--- src/rtl/prog_ctr_stack.sv ---
// rtl/prog_ctr_stack.sv - program counter with relative branch, jump and hardware return-address stack
module prog_ctr_stack #(
  parameter int              W        = 8,
  parameter int              DEPTH    = 4,
  parameter logic [W-1:0]    RESET_PC = '0,
  localparam int             SPW      = $clog2(DEPTH + 1)
) (
  input  logic           Clk,
  input  logic           Reset_n,
  input  logic           Stall,
  input  logic [2:0]     Op,
  input  logic           Zero,
  input  logic [W-1:0]   Target,
  output logic [W-1:0]   PC,
  output logic [SPW-1:0] SP,
  output logic           StackFull,
  output logic           StackEmpty,
  output logic           StackErr
);

  localparam int             AW     = (DEPTH > 1) ? $clog2(DEPTH) : 1;
  localparam logic [SPW-1:0] SP_MAX = SPW'(DEPTH);

  typedef enum logic [2:0] {
    OP_NEXT = 3'b000,
    OP_BRZ  = 3'b001,
    OP_BRNZ = 3'b010,
    OP_JMP  = 3'b011,
    OP_CALL = 3'b100,
    OP_RET  = 3'b101
  } op_t;

  logic [W-1:0]   stack_mem [DEPTH];
  logic [W-1:0]   pc_plus1;
  logic [W-1:0]   pc_rel;
  logic [W-1:0]   pc_next;
  logic [SPW-1:0] sp_next;
  logic           push;
  logic           err_set;
  logic [AW-1:0]  wr_idx;
  logic [AW-1:0]  rd_idx;

  assign pc_plus1   = PC + W'(1);
  // Two's-complement add of the offset wraps modulo 2^W in both directions.
  assign pc_rel     = PC + Target;
  assign wr_idx     = AW'(SP);
  assign rd_idx     = AW'(SP - SPW'(1));
  assign StackFull  = (SP == SP_MAX);
  assign StackEmpty = (SP == '0);

  always_comb begin
    pc_next = pc_plus1;
    sp_next = SP;
    push    = 1'b0;
    err_set = 1'b0;
    case (Op)
      OP_BRZ:  pc_next = Zero ? pc_rel : pc_plus1;
      OP_BRNZ: pc_next = Zero ? pc_plus1 : pc_rel;
      OP_JMP:  pc_next = Target;
      OP_CALL: begin
        if (StackFull) begin
          err_set = 1'b1;
        end else begin
          push    = 1'b1;
          sp_next = SP + SPW'(1);
          pc_next = Target;
        end
      end
      OP_RET: begin
        if (StackEmpty) begin
          err_set = 1'b1;
        end else begin
          sp_next = SP - SPW'(1);
          pc_next = stack_mem[rd_idx];
        end
      end
      default: pc_next = pc_plus1;
    endcase
  end

  always_ff @(posedge Clk) begin
    if (!Reset_n) begin
      PC       <= RESET_PC;
      SP       <= '0;
      StackErr <= 1'b0;
    end else if (!Stall) begin
      PC       <= pc_next;
      SP       <= sp_next;
      StackErr <= StackErr | err_set;
    end
  end

  // Stack storage carries no reset; entries above SP are never read.
  always_ff @(posedge Clk) begin
    if (Reset_n && !Stall && push) begin
      stack_mem[wr_idx] <= pc_plus1;
    end
  end

endmodule
--- config.mk ---
export PLATFORM = asap7
export DESIGN_NAME = prog_ctr_stack
export DESIGN_NICKNAME = d
export VERILOG_FILES = /design/src/rtl/prog_ctr_stack.sv
export SDC_FILE = /design/constraint.sdc
export NUM_CORES = 1
export LEC_CHECK = 0
export ABC_CLOCK_PERIOD_IN_PS = 340
export BUFFER_PORTS_ARGS = -buffer_cell BUFx2_ASAP7_75t_R
export CAP_MARGIN = 15
export CORE_MARGIN = 1.5
export CORE_UTILIZATION = 55
export CORNER = BC
export CTS_CLUSTER_DIAMETER = 40
export DETAILED_ROUTE_END_ITERATION = 7
export PLACE_DENSITY = 0.84
export SLEW_MARGIN = 30
export SYNTH_ARGS = -nofsm -noshare
export SYNTH_HDL_FRONTEND = slang
export SYNTH_SLANG_ARGS = --single-unit
--- constraint.sdc ---
# times in ps, capacitances in fF
create_clock -name Clk -period 340 [get_ports Clk]
set_clock_uncertainty 5 [all_clocks]
set_input_delay 17 -clock Clk [delete_from_list [all_inputs] [get_ports Clk]]
set_output_delay 17 -clock Clk [all_outputs]
set_load 3 [all_outputs]
# Yosys cells after proc, flatten, opt, wreduce, memory -nomap -nowiden
# Memories as Yosys holds them, arrays and structs flattened.
# Cells that the tools add are included.
classes:
  n_addsub: 4
  eq_ne: 8
  mux: 15
  n_bitwise: 2
  n_reduce_logical: 6
ops:
  columns: ["operator", "n"]
  rows:
  - ["$pmux W8 S5", 1]
  - ["$mux W8", 4]
  - ["$eq A3 B3 Y1 const B", 3]
  - ["$add A8 B1 Y8 const B", 1]
  - ["$add A8 B8 Y8", 1]
  - ["$eq A3 B2 Y1 const B", 2]
  - ["$mux W1", 6]
  - ["$mux W3", 2]
  - ["$pmux W3 S2", 1]
  - ["$ne A2 B2 Y1 const B", 2]
  - ["$reduce_and A4 Y1", 1]
  - ["$add A3 B1 Y3 const B", 1]
  - ["$eq A3 B1 Y1 const B", 1]
  - ["$logic_not A3 Y1", 1]
  - ["$sub A3 B1 Y3 const B", 1]
  - ["$logic_and A1 B1 Y1", 2]
  - ["$pmux W1 S2", 1]
  - ["$reduce_bool A2 Y1", 1]
  - ["$logic_not A1 Y1", 1]
  - ["$not A1 Y1", 1]
  - ["$or A1 B1 Y1", 1]
word_totals:
  regBits: 12
  ram_bits: 32
  inputBits: 15
  out_inout_bits: 14
  elab_cells: 39
  mem_count: 1
memory_table:
  columns: ["memory", "depth", "word_bits", "read_ports", "rd_clocked_by_memory_dff", "wr", "line_no", "rtl"]
  rows:
  - ["stack_mem", 4, 8, 1, 0, 1, "33", "logic [W-1:0] stack_mem [DEPTH];"]

# Longest topological paths before layout
# Gate-level depths: netlist (run 1).
logic_depth:
  ltp_word: 6
  ltp_mapped: 11
  depth_no_buf: 10

# Least setup slack after synthesis (run 1)
# No wires, ideal clock.
synth_path:
  path_kind: "register -> register"
  startpoint: "reg PC[0]"
  endpoint: "reg PC[6]"
  t_arrival_ps: 259.7
  required_time_ps: 324.9
  slack_ps: 65.2
  path_stages_with_launch: 12
  n_path_buf: 1
  synth_period_minus_slack_ps: 274.8
  cell_sequence: "DFFHQNx1 > BUFx2 > INVx1 > AND2x2 > FAx1 > INVx1 > MAJx2 > AO221x1 > NAND2x1 > XNOR2x2 > AO221x1 > OA211x2"
synth_via:
  elab_chain_len: 3
  word_cells_on_any_way: 7
  classes_between: "add/sub (2); mux (5)"
synth_rtl:
  columns: ["element", "line_no", "rtl"]
  rows:
  - ["from (decl)", "14", "output logic [W-1:0] PC,"]
  - ["from (signal assigned)", "87", "PC <= pc_next;"]
  - ["$add A8 B1 Y8 / $add A8 B8 Y8 (equally long branches)", "43, 45", null]
  - ["$mux W8 (on tied branches)", null, null]
  - ["$pmux W8 S5 *", "56", "case (Op)"]
# Mark *: on every way between the ends. The rest lies on a longest branch, timed or not.
# A chain may end at the register's enable or synchronous reset.

# Final worst setup path (run 1)
# Same ends and word-level chain as after synthesis.

==> insert_results.sql, run 1 <==
INSERT INTO impl_metrics (metric_group, metric, value, unit) VALUES
('route', 'dr.pass1.iters', '4', ''),
('floorplan', 'floorplan.initialDensity', '56.6', '%'),
('cells_and_area', 'fill_cells', '376', ''),
('synthesis', 'synthXorXnorAreaFrac', '7.92', '%'),
('sta', 'hold_violations', '0', ''),
('synthesis', 'synth_compound_area_share', '28.4', '%'),
('sta', 'worst-slew-pin-transition', '108', 'ps'),
('cells_and_area', 'layout_common_cells', 'NAND2x1_ASAP7_75t_R (47), DFFHQNx1_ASAP7_75t_R (44), OA21x2_ASAP7_75t_R (39)', ''),
('global_route', 'global_route_wire_length_before_repair', '1270', 'microns'),
('synthesis', 'syn_area', '40.7', 'sq um'),
('sta', 'layout_min_cycle_time', '269', 'ps'),
('place', 'gp_routability_congestion', '0.559', ''),
('clock_network', 'worst_skew_pair_latency', '41', 'ps'),
('outcome', 'result_of_the_run', 'finished, final reports clean', ''),
('critical_path', 'timing.rr.end', 'PC[6]', ''),
('critical_path', 'crit_type', 'flip-flop to flip-flop', ''),
('route', 'route.detailed.drc', '0', ''),
('synthesis', 'postSynth.asyncResetShare', '0', '%'),
('synthesis', 'synth_comb_area_leader', 'compound AO/OA/AOI/OAI gates', ''),
('clock_network', 'cts-buffers-inserted', '5', ''),
('critical_path', 'cp_slowest_cell', 'DFFHQNx1_ASAP7_75t_R', ''),
('synthesis', 'post_synth_and_or_nand_nor_area_fraction', '21.6', '%'),
('global_route', 'pin_count_of_the_biggest_net_entering_global_routing', '20', ''),
('place', 'place.port_buffers', '28', ''),
('hold_path', 'min-delay-path-class', 'primary input to flip-flop', ''),
('floorplan', 'dieHeight', '11.6', 'microns'),
('sta', 'achievable-frequency', '3720', 'MHz'),
('global_route', 'first_global_vias', '2695', ''),
('cells_and_area', 'final_core_util', '61.7', '%'),
('floorplan', 'core_area', '71.9', 'sq um'),
('synthesis', 'netlist_instances', '328', ''),
('critical_path', 'timing.critical_path.from_type', 'flip-flop', ''),
('critical_path', 'crit_path_max_incr_delay', '40', 'ps'),
('cells_and_area', 'syn2layout_area_growth', '9.03', '%'),
('synthesis', 'netlist-cell-type-count', '35', ''),
('floorplan', 'floorplan.io_pins', '29', ''),
('synthesis', 'synth_top_area_share', '31.5', '%'),
('synthesis', 'post-synth-top-area-cell', 'DFFHQNx1_ASAP7_75t_R', ''),
('clock_network', 'clock-sinks', '44', ''),
('sta', 'setup_repair_after_global_routing_missed_its_margin', 'false', ''),
('synthesis', 'ys_seq_elements', '44', ''),
('sta', 'final-max-slew-violation-count', '0', ''),
('critical_path', 'worstPathMaxFanout', '11', ''),
('route', 'dr_total_vias', '2951', ''),
('clock_network', 'htreeDepth', '2', ''),
('cells_and_area', 'antennaDiodeCount', '0', ''),
('critical_path', 'worst_ep_required_time', '375', 'ps'),
('clock_network', 'clock_tree_from_tritoncts', 'built', ''),
('cells_and_area', 'final_cells', '411', ''),
('route', 'wire_per_inst', '1.91', 'microns'),
('critical_path', 'worst_path_cell_chain', 'BUFx3, INVx1, AND2x2, FAx1, INVx1, MAJx2, AO221x1, NAND2x1, XNOR2x2, AO221x1, OA211x2', ''),
('cells_and_area', 'layout.cells.most_common', 'NAND2x1_ASAP7_75t_R', ''),
('power_and_ir_drop', 'leakage_power', '30.0', 'nW'),
('sta', 'timing.final.setup_violations', '0', ''),
('floorplan', 'rows', '31', ''),
('flow_run', 'cap_viol_max_count', '0', ''),
('route', 'ant_nets', '0', ''),
('place', 'dp_hpwl', '561', 'microns'),
('place', 'dp_cells', '402', ''),
('route', 'wl', '783', 'microns'),
('synthesis', 'netlist_top_cells_area', 'DFFHQNx1_ASAP7_75t_R (32%), NAND2x1_ASAP7_75t_R (10%), OA21x2_ASAP7_75t_R (9.8%)', ''),
('power_and_ir_drop', 'irDropWorstVdd', '2610', 'uV'),
('cells_and_area', 'fin_nets', '365', ''),
('synthesis', 'postSynthNetCount', '344', ''),
('synthesis', 'mean_post_synth_cell_area', '0.124', 'sq um'),
('clock_network', 'clock_tree.buffer_depth', '2', ''),
('cells_and_area', 'final_layout_size_suffix_gt1_share', '43.6', '%'),
('critical_path', 'crit_arrival', '304', 'ps'),
('synthesis', 'synth-adder-area-share', '2.11', '%'),
('global_route', 'track_usage', '7.08', '%'),
('power_and_ir_drop', 'power-per-cell-area', '12200', 'nW/um^2');
[worst max-delay path, delay by kind of cell, from the launching register on]
family / cells / cell delay, ps
flops: 1 / 40
fa+ha+maj: 2 / 45
xor+xnor: 1 / 26
compound gates: 3 / 69
simple gates: 2 / 33
buf+inv: 3 / 49
[report_power, final]
part / switching [W] / internal (W)
Clock: 0.0000653 / 0.0000791
Sequential: 0.0000187 / 0.000230
Combinational: 0.0000652 / 0.0000827
[flip-flops by register name (all words and copies together) (netlist names)]
| signal | count |
|---|---|
| StackErr | 1 |
| PC | 8 |
| SP | 3 |
| stack_mem | 32 |
[metal layers]
metal  GRT usage [%]  up-vias  wire [microns]
M1                 -     1157               -
M2              15.8     1590             303
M3              14.8      183             387
M4              1.70       21              72
M5              1.82        0              20
M6                 0        0               0
M7                 0        -               0
[logic make-up (layout without fill, tap and decap cells)]
logic type,after synthesis,after routing
compound gates,103,103
xor+xnor,20,20
fa+ha+maj,6,6
buf+inv,58,79
flops,44,44
simple gates,97,97
[synth_stat cells (2+ instances only)]
cell type / number
NAND2x1_ASAP7_75t_R: 47
DFFHQNx1_ASAP7_75t_R: 44
OA21x2_ASAP7_75t_R: 39
INVx1_ASAP7_75t_R: 36
OA211x2_ASAP7_75t_R: 19
AO21x1_ASAP7_75t_R: 15
XNOR2x2_ASAP7_75t_R: 15
AO221x1_ASAP7_75t_R: 13
OR2x2_ASAP7_75t_R: 12
OR3x1_ASAP7_75t_R: 12
BUFx3_ASAP7_75t_R: 11
OAI21x1_ASAP7_75t_R: 10
AND2x2_ASAP7_75t_R: 8
AND3x1_ASAP7_75t_R: 7
BUFx2_ASAP7_75t_R: 7
MAJx2_ASAP7_75t_R: 5
XOR2x2_ASAP7_75t_R: 4
AO32x1_ASAP7_75t_R: 3
BUFx4f_ASAP7_75t_R: 2
INVx2_ASAP7_75t_R: 2
NOR2x1_ASAP7_75t_R: 2
OR4x1_ASAP7_75t_R: 2
[final cells by class]
type	instances	area (sq um)	area share [%]
clock buffer	7	1.04	2.33
inverter	38	1.69	3.81
multi-input combinational	226	24.5	55.1
sequential	44	12.8	28.9
tap	62	1.81	4.07
timing repair buffer	34	2.54	5.72
[worst min-delay path by stage]
stage | from | end | slack [ps] | cells after the start
after global placement | stack_mem[0][7] | stack_mem[0][7] | 39 | 2
final | Reset_n | SP[1] | 7 | 3
after global routing | Reset_n | SP[1] | 5 | 3
after floorplan | Reset_n | StackErr | 16 | 2
after detailed placement | stack_mem[0][3] | stack_mem[0][3] | 39 | 2
after CTS | Reset_n | SP[1] | 5 | 3
[stage by stage]
stage	setup slack, ps	cell area (sq um)	total power, W
2_1_floorplan	65.2	40.7	0.000383
3_3_place_gp	75.4	43.2	0.000401
3_5_place_dp	72.6	43.2	0.000403
4_1_cts	73.9	44.4	0.000541
5_1_grt	63.3	44.4	0.000554
6_report	71.0	44.4	0.000541
[timing repair]
| action | CTS | global route |
|---|---|---|
| gates resized for setup | 0 | 0 |
| endpoints found under the hold margin | 4 | 0 |
| setup buffers | 0 | 0 |
| hold buffers | 2 | 0 |
Power figures use the tool's default switching activity.
==> inputs of run 2 (changes only) <==
--- a/config.mk
+++ b/config.mk
@@ -5,7 +5,7 @@
 export SDC_FILE = /design/constraint.sdc
 export NUM_CORES = 1
 export LEC_CHECK = 0
-export ABC_CLOCK_PERIOD_IN_PS = 340
+export ABC_CLOCK_PERIOD_IN_PS = 270
 export BUFFER_PORTS_ARGS = -buffer_cell BUFx2_ASAP7_75t_R
 export CAP_MARGIN = 15
 export CORE_MARGIN = 1.5
==> constraint.sdc (replaced) <==
# times in ps, capacitances in fF
create_clock -name Clk -period 270 [get_ports Clk]
set_clock_uncertainty 5 [all_clocks]
set_input_delay 13.5 -clock Clk [delete_from_list [all_inputs] [get_ports Clk]]
set_output_delay 13.5 -clock Clk [all_outputs]
set_load 3 [all_outputs]
==> run 2 against run 1 <==
Effect of this change:
- worst hold slack got worse by 2.5 ps
- fmax increased by 11%
- clock power is 11% lower
- critical path type unchanged
==> insert_results.sql, run 2 (synthesis gave the netlist of run 1 again) <==
INSERT INTO impl_metrics (metric_group, metric, value, unit) VALUES
('hold_path', 'holdPathStages', '3', ''),
('place', 'dp_cells', '404', ''),
('sta', 'slew_headroom', '65.9', '%'),
('floorplan', 'die-area', '135', 'sq um'),
('floorplan', 'dieHeight', '11.6', 'microns'),
('clock_network', 'cts_hold_buffers', '2', ''),
('clock_network', 'htreeDepth', '2', ''),
('route', 'm2_length', '302', 'microns'),
('clock_network', 'cts_post_setup_buffers_inserted', '0', ''),
('critical_path', 'crit_arrival', '279', 'ps'),
('sta', 'worst-slew-pin-transition', '109', 'ps'),
('place', 'dp_hpwl', '579', 'microns'),
('clock_network', 'post_cts.resized_instances', '0', ''),
('clock_network', 'clock_tree.buffer_depth', '2', ''),
('clock_network', 'worst_setup_hold_path_clk_slew', '31', 'ps'),
('cells_and_area', 'final_cells', '415', ''),
('cells_and_area', 'antennaDiodeCount', '0', ''),
('route', 'route.detailed.drc', '0', ''),
('route', 'ant_nets', '0', ''),
('power_and_ir_drop', 'total_power', '0.000628', 'W'),
('route', 'wl', '774', 'microns'),
('cells_and_area', 'multiInputGateArea', '24.5', 'sq um'),
('clock_network', 'clock_tree_from_tritoncts', 'built', ''),
('critical_path', 'end_kind', 'flip-flop', ''),
('critical_path', 'reg2reg_slack', '28', 'ps'),
('sta', 'setup_repair_after_global_routing_missed_its_margin', 'false', ''),
('cells_and_area', 'layout_common_cells', 'NAND2x1_ASAP7_75t_R (47), DFFHQNx1_ASAP7_75t_R (44), OA21x2_ASAP7_75t_R (39)', ''),
('critical_path', 'timing.critical_path.depth', '8', ''),
('route', 'dr_total_vias', '2942', ''),
('cells_and_area', 'largest_reg_flops', '32', ''),
('route', 'm3_length', '377', 'microns'),
('outcome', 'result_of_the_run', 'finished, final reports clean', ''),
('floorplan', 'floorplan.initialDensity', '56.6', '%'),
('clock_network', 'worst_skew_pair_latency', '42', 'ps'),
('route', 'wire_per_inst', '1.87', 'microns'),
('cells_and_area', 'fill_cells', '376', ''),
('critical_path', 'worstPathMaxFanout', '10', ''),
('global_route', 'track_usage', '6.97', '%'),
('clock_network', 'clock-sinks', '44', ''),
('cells_and_area', 'layout.cells.most_common', 'NAND2x1_ASAP7_75t_R', ''),
('critical_path', 'cp_num_buf_inv', '1', ''),
('cells_and_area', 'final_layout_size_suffix_gt1_share', '44.5', '%'),
('route', 'detail_route.vias_per_cell', '7.09', ''),
('cells_and_area', 'seq_area', '12.8', 'sq um'),
('critical_path', 'ff2ff_path_depth', '8', ''),
('critical_path', 'worstSetupStartpoint', 'PC[0]', ''),
('hold_path', 'holdCritStartpoint', 'Stall', ''),
('critical_path', 'timing.rr.end', 'PC[7]', ''),
('clock_network', 'cts-buffers-inserted', '5', ''),
('hold_path', 'min_delay_worst_endpoint', 'PC[7]', ''),
('critical_path', 'cp_slowest_cell', 'DFFHQNx1_ASAP7_75t_R', ''),
('power_and_ir_drop', 'power-per-cell-area', '14200', 'nW/um^2'),
('cells_and_area', 'fin_nets', '368', ''),
('place', 'gp_routability_congestion', '0.577', ''),
('sta', 'layout_min_cycle_time', '242', 'ps'),
('cells_and_area', 'max_flop_register', 'stack_mem', ''),
('clock_network', 'clock-root-buffer', 'BUFx2_ASAP7_75t_R', ''),
('place', 'place.port_buffers', '28', ''),
('critical_path', 'worst_ep_required_time', '307', 'ps'),
('power_and_ir_drop', 'leakage_power', '29.9', 'nW'),
('global_route', 'global_route_wire_length_before_repair', '1260', 'microns'),
('floorplan', 'floorplan.io_pins', '29', ''),
('floorplan', 'rows', '31', ''),
('critical_path', 'worst_path_dominant_cell_family', 'simple AND/OR/NAND/NOR gates', ''),
('global_route', 'pin_count_of_the_biggest_net_entering_global_routing', '34', ''),
('floorplan', 'core_area', '71.9', 'sq um'),
('critical_path', 'crit-reg2reg-launch', 'PC[0]', ''),
('route', 'drtIter0Drc', '115', ''),
('sta', 'fin_setup_tns', '0', 'ps'),
('flow_run', 'cap_viol_max_count', '0', ''),
('global_route', 'gr-total-overflow', '0', ''),
('critical_path', 'crit_type', 'flip-flop to flip-flop', ''),
('floorplan', 'floorplan.die.width', '11.6', 'microns'),
('route', 'dr.pass1.iters', '3', ''),
('route', 'dr_wl_m4', '71', 'microns'),
('power_and_ir_drop', 'irDropWorstVdd', '4380', 'uV'),
('sta', 'achievable-frequency', '4130', 'MHz'),
('critical_path', 'crit_path_max_incr_delay', '45', 'ps'),
('sta', 'final-max-slew-violation-count', '0', ''),
('hold_path', 'min-delay-path-class', 'primary input to flip-flop', ''),
('critical_path', 'worst_path_cell_chain', 'BUFx3, OR4x2, OR3x2, OR2x2, XNOR2x1, AO221x1, AO21x1, AO32x1', ''),
('global_route', 'first_global_vias', '2703', ''),
('sta', 'timing.final.setup_violations', '0', ''),
('cells_and_area', 'reg_top3', 'stack_mem: 32 flops, PC: 8 flops, SP: 3 flops', ''),
('critical_path', 'timing.critical_path.from_type', 'flip-flop', ''),
('cells_and_area', 'syn2layout_area_growth', '8.74', '%'),
('sta', 'hold_violations', '0', ''),
('sta', 'post-route-period-util', '89.6', '%');
run 2: cell count changes in the layout (fill, tap and decap cells not counted), sizes merged:
cell  change
BUF       +2
INV       +2
run 2: how the worst max path moves through the flow:
stage | endpoint | slack [ps]
6_report | PC[7] | 28
5_1_grt | stack_mem[1][7] | 21
4_1_cts | PC[6] | 30
3_5_place_dp | PC[6] | 25
3_3_place_gp | PC[6] | 27
2_1_floorplan | PC[6] | 4
run 2: metal layers:
layer,share of wire [%],up-vias,GRT usage [%]
M1,-,1165,-
M2,39,1587,15.6
M3,49,167,14.2
M4,9.2,23,1.91
M5,2.8,0,2.06
M6,0,0,0
M7,0,-,0
run 2: where the power goes:
part           switching [W]  internal [W]  leakage (nW)
logic              0.0000822      0.000105          23.3
clock network      0.0000878     0.0000397         0.435
registers          0.0000235      0.000290          6.17
total               0.000194      0.000434          29.9
run 2: metrics by stage:
stage | setup slack, ps | hold WS (ps) | util [%] | area (sq um)
detailed placement | 25.5 | 36.9 | 60.4 | 43.4
global placement | 27.1 | 37.6 | 60.4 | 43.4
floorplan | 4.23 | 12.1 | - | 40.7
finish | 28.1 | 4.31 | 61.6 | 44.3
global route | 20.7 | 3.74 | 61.6 | 44.3
CTS | 29.6 | 0.535 | 61.5 | 44.2
run 2: final cells by class:
class | count | area share (%)
Multi-Input combinational cell | 226 | 55.3
Sequential cell | 44 | 29.0
Timing Repair Buffer | 37 | 6.29
Tap cell | 62 | 4.09
Inverter | 38 | 3.86
Clock buffer | 6 | 1.09
Clock inverter | 2 | 0.395
run 2: worst reg2reg max path: cells and delay by family (launching register included):
| family | cells | stage delay (ps) |
|---|---|---|
| simple gates | 3 | 85 |
| compound gates | 3 | 62 |
| flops | 1 | 45 |
| buf+inv | 1 | 23 |
| xor+xnor | 1 | 22 |
==> inputs of run 3 (changes only) <==
--- a/config.mk
+++ b/config.mk
@@ -8,7 +8,7 @@
 export ABC_CLOCK_PERIOD_IN_PS = 270
 export BUFFER_PORTS_ARGS = -buffer_cell BUFx2_ASAP7_75t_R
 export CAP_MARGIN = 15
-export CORE_MARGIN = 1.5
+export CORE_ASPECT_RATIO = 1.2
 export CORE_UTILIZATION = 55
 export CORNER = BC
 export CTS_CLUSTER_DIAMETER = 40
==> run 3 against run 2 <==
Effect of this change:
- clock power about the same
- register-to-register slack worse by 5 ps
- final area up 0.33%
- die area down 16%
- sequential power about the same
- global-route usage up 1.3 points
- worst setup slack worse by 4.7 ps
- largest power group unchanged
==> insert_results.sql, run 3 (synthesis gave the netlist of run 1 again) <==
INSERT INTO impl_metrics (metric_group, metric, value, unit) VALUES
('critical_path', 'reg2reg_slack', '23', 'ps'),
('power_and_ir_drop', 'swShare', '30.8', '%'),
('flow_run', 'cap_viol_max_count', '0', ''),
('route', 'm3_length', '391', 'microns'),
('sta', 'setup_slack', '23.4', 'ps'),
('power_and_ir_drop', 'total_power', '0.000629', 'W'),
('sta', 'setup_repair_after_global_routing_missed_its_margin', 'false', ''),
('route', 'dr_total_vias', '2937', ''),
('route', 'wl', '748', 'microns'),
('floorplan', 'floorplan.io_pins', '29', ''),
('cells_and_area', 'final_cells', '420', ''),
('clock_network', 'clock_tree_from_tritoncts', 'built', ''),
('critical_path', 'worstSetupStartpoint', 'PC[0]', ''),
('clock_network', 'cts_post_setup_buffers_inserted', '0', ''),
('power_and_ir_drop', 'p_sw', '0.000194', 'W'),
('floorplan', 'core_area', '71.4', 'sq um'),
('floorplan', 'die-area', '113', 'sq um'),
('clock_network', 'post_cts.resized_instances', '0', ''),
('critical_path', 'timing.rr.end', 'PC[6]', ''),
('sta', 'timing.final.setup_violations', '0', ''),
('power_and_ir_drop', 'power-per-cell-area', '14200', 'nW/um^2'),
('clock_network', 'worst_setup_hold_path_clk_slew', '31', 'ps'),
('clock_network', 'worst_skew_pair_latency', '42', 'ps'),
('cells_and_area', 'layout_common_cells', 'NAND2x1_ASAP7_75t_R (47), DFFHQNx1_ASAP7_75t_R (44), OA21x2_ASAP7_75t_R (39)', ''),
('power_and_ir_drop', 'leakage_power', '29.9', 'nW'),
('route', 'ant_nets', '0', ''),
('sta', 'post-route-period-util', '91.3', '%'),
('global_route', 'pin_count_of_the_biggest_net_entering_global_routing', '34', ''),
('cells_and_area', 'antennaDiodeCount', '0', ''),
('power_and_ir_drop', 'power.internal', '0.000435', 'W'),
('place', 'gp_routability_congestion', '0.575', ''),
('route', 'dr.pass1.iters', '4', ''),
('cells_and_area', 'layout.cells.most_common', 'NAND2x1_ASAP7_75t_R', ''),
('place', 'placement.setup.worst_slack', '23.4', 'ps'),
('route', 'drtIter0Drc', '74', ''),
('power_and_ir_drop', 'irDropWorstVdd', '4240', 'uV'),
('route', 'wire_per_inst', '1.78', 'microns'),
('clock_network', 'cts-buffers-inserted', '5', ''),
('floorplan', 'floorplan.initialDensity', '57.0', '%'),
('hold_path', 'min-delay-path-class', 'primary input to flip-flop', ''),
('clock_network', 'clock-sinks', '44', ''),
('global_route', 'first_global_vias', '2751', ''),
('critical_path', 'end_kind', 'flip-flop', ''),
('floorplan', 'rows', '34', ''),
('place', 'place.port_buffers', '28', ''),
('critical_path', 'ff2ff_path_depth', '10', ''),
('clock_network', 'clock_tree.buffer_depth', '2', ''),
('route', 'route.detailed.drc', '0', ''),
('clock_network', 'htreeDepth', '2', ''),
('place', 'dp_hpwl', '546', 'microns'),
('place', 'dp_cells', '409', ''),
('cells_and_area', 'largest_reg_flops', '32', ''),
('critical_path', 'worstPathMaxFanout', '5', ''),
('route', 'dr_wl_m4', '58', 'microns'),
('cells_and_area', 'fin_nets', '367', ''),
('route', 'highest-signal-layer', 'M5', ''),
('hold_path', 'min_delay_worst_endpoint', 'PC[7]', ''),
('outcome', 'result_of_the_run', 'finished, final reports clean', ''),
('route', 'm2_length', '276', 'microns'),
('cells_and_area', 'fill_cells', '386', ''),
('sta', 'fin_setup_tns', '0', 'ps'),
('floorplan', 'dieHeight', '11.4', 'microns'),
('power_and_ir_drop', 'part_of_the_power_in_registers', '49.9', '%'),
('sta', 'achievable-frequency', '4060', 'MHz'),
('sta', 'final-max-slew-violation-count', '0', ''),
('sta', 'layout_min_cycle_time', '247', 'ps'),
('clock_network', 'cts_hold_buffers', '2', ''),
('hold_path', 'holdCritStartpoint', 'Stall', ''),
('critical_path', 'crit_arrival', '282', 'ps'),
('global_route', 'gr-total-overflow', '0', ''),
('critical_path', 'worst_ep_required_time', '306', 'ps'),
('global_route', 'track_usage', '8.28', '%'),
('cells_and_area', 'syn2layout_area_growth', '9.10', '%'),
('sta', 'slew_headroom', '67.2', '%'),
('hold_path', 'holdPathStages', '3', ''),
('sta', 'hold_violations', '0', ''),
('clock_network', 'clock-root-buffer', 'BUFx2_ASAP7_75t_R', ''),
('cells_and_area', 'final_layout_size_suffix_gt1_share', '44.3', '%'),
('power_and_ir_drop', 'power_frac_clock', '20.4', '%'),
('route', 'detail_route.vias_per_cell', '6.99', ''),
('critical_path', 'crit-reg2reg-launch', 'PC[0]', ''),
('cells_and_area', 'max_flop_register', 'stack_mem', ''),
('cells_and_area', 'final_core_util', '62.2', '%'),
('global_route', 'global_route_wire_length_before_repair', '1240', 'microns'),
('sta', 'worst-slew-pin-transition', '105', 'ps'),
('critical_path', 'timing.critical_path.from_type', 'flip-flop', ''),
('floorplan', 'floorplan.die.width', '9.85', 'microns'),
('critical_path', 'crit_type', 'flip-flop to flip-flop', ''),
('cells_and_area', 'reg_top3', 'stack_mem: 32 flops, PC: 8 flops, SP: 3 flops', ''),
('power_and_ir_drop', 'power.combinational.fraction', '29.7', '%');
run 3: power groups by stage:
| stage | clock network [W] | logic, W | registers, W |
|---|---|---|---|
| detailed placement | 0 | 0.000185 | 0.000323 |
| floorplan | 0 | 0.000162 | 0.000320 |
| CTS | 0.000129 | 0.000186 | 0.000314 |
| finish | 0.000128 | 0.000187 | 0.000313 |
| global placement | 0 | 0.000183 | 0.000323 |
| global route | 0.000136 | 0.000194 | 0.000315 |
run 3: worst max-delay path by stage:
stage	cells past startpoint	endpoint	slack [ps]
global placement	8	PC[7]	26
finish	10	PC[6]	23
global route	10	PC[6]	15
floorplan	11	PC[6]	4
detailed placement	10	PC[6]	23
CTS	10	PC[6]	24
run 3: worst max-delay path, stage by stage, from the launching register on:
cell and delay [ps]:
DFFHQNx1_ASAP7_75t_R 46, INVx2_ASAP7_75t_R 11, AND2x2_ASAP7_75t_R 18, FAx1_ASAP7_75t_R 21, INVx1_ASAP7_75t_R 13, MAJx2_ASAP7_75t_R 25, AO221x1_ASAP7_75t_R 23, NAND2x1_ASAP7_75t_R 12
XNOR2x2_ASAP7_75t_R 26, AO221x1_ASAP7_75t_R 19, OA211x2_ASAP7_75t_R 27
run 3: per-stage QoR:
step	cell area (sq um)	hold slack, ps
2_1_floorplan	40.7	12.1
6_report	44.4	4.95
4_1_cts	44.3	1.35
3_3_place_gp	43.5	37.6
5_1_grt	44.4	3.24
3_5_place_dp	43.5	37.0
run 3: metal layers:
layer,global-route usage [%],vias to the layer above
M3,17.7,165
M1,-,1162
M2,17.7,1583
M6,0,0
M5,2.48,0
M4,2.11,27
M7,0,-
run 3: final cells by class:
| class | count | area (sq um) | share of cell area (%) |
|---|---|---|---|
| multi-input combinational | 226 | 24.5 | 55.1 |
| sequential | 44 | 12.8 | 28.9 |
| timing repair buffer | 36 | 2.76 | 6.21 |
| tap | 68 | 1.98 | 4.47 |
| inverter | 38 | 1.71 | 3.84 |
| clock buffer | 6 | 0.481 | 1.08 |
| clock inverter | 2 | 0.175 | 0.394 |
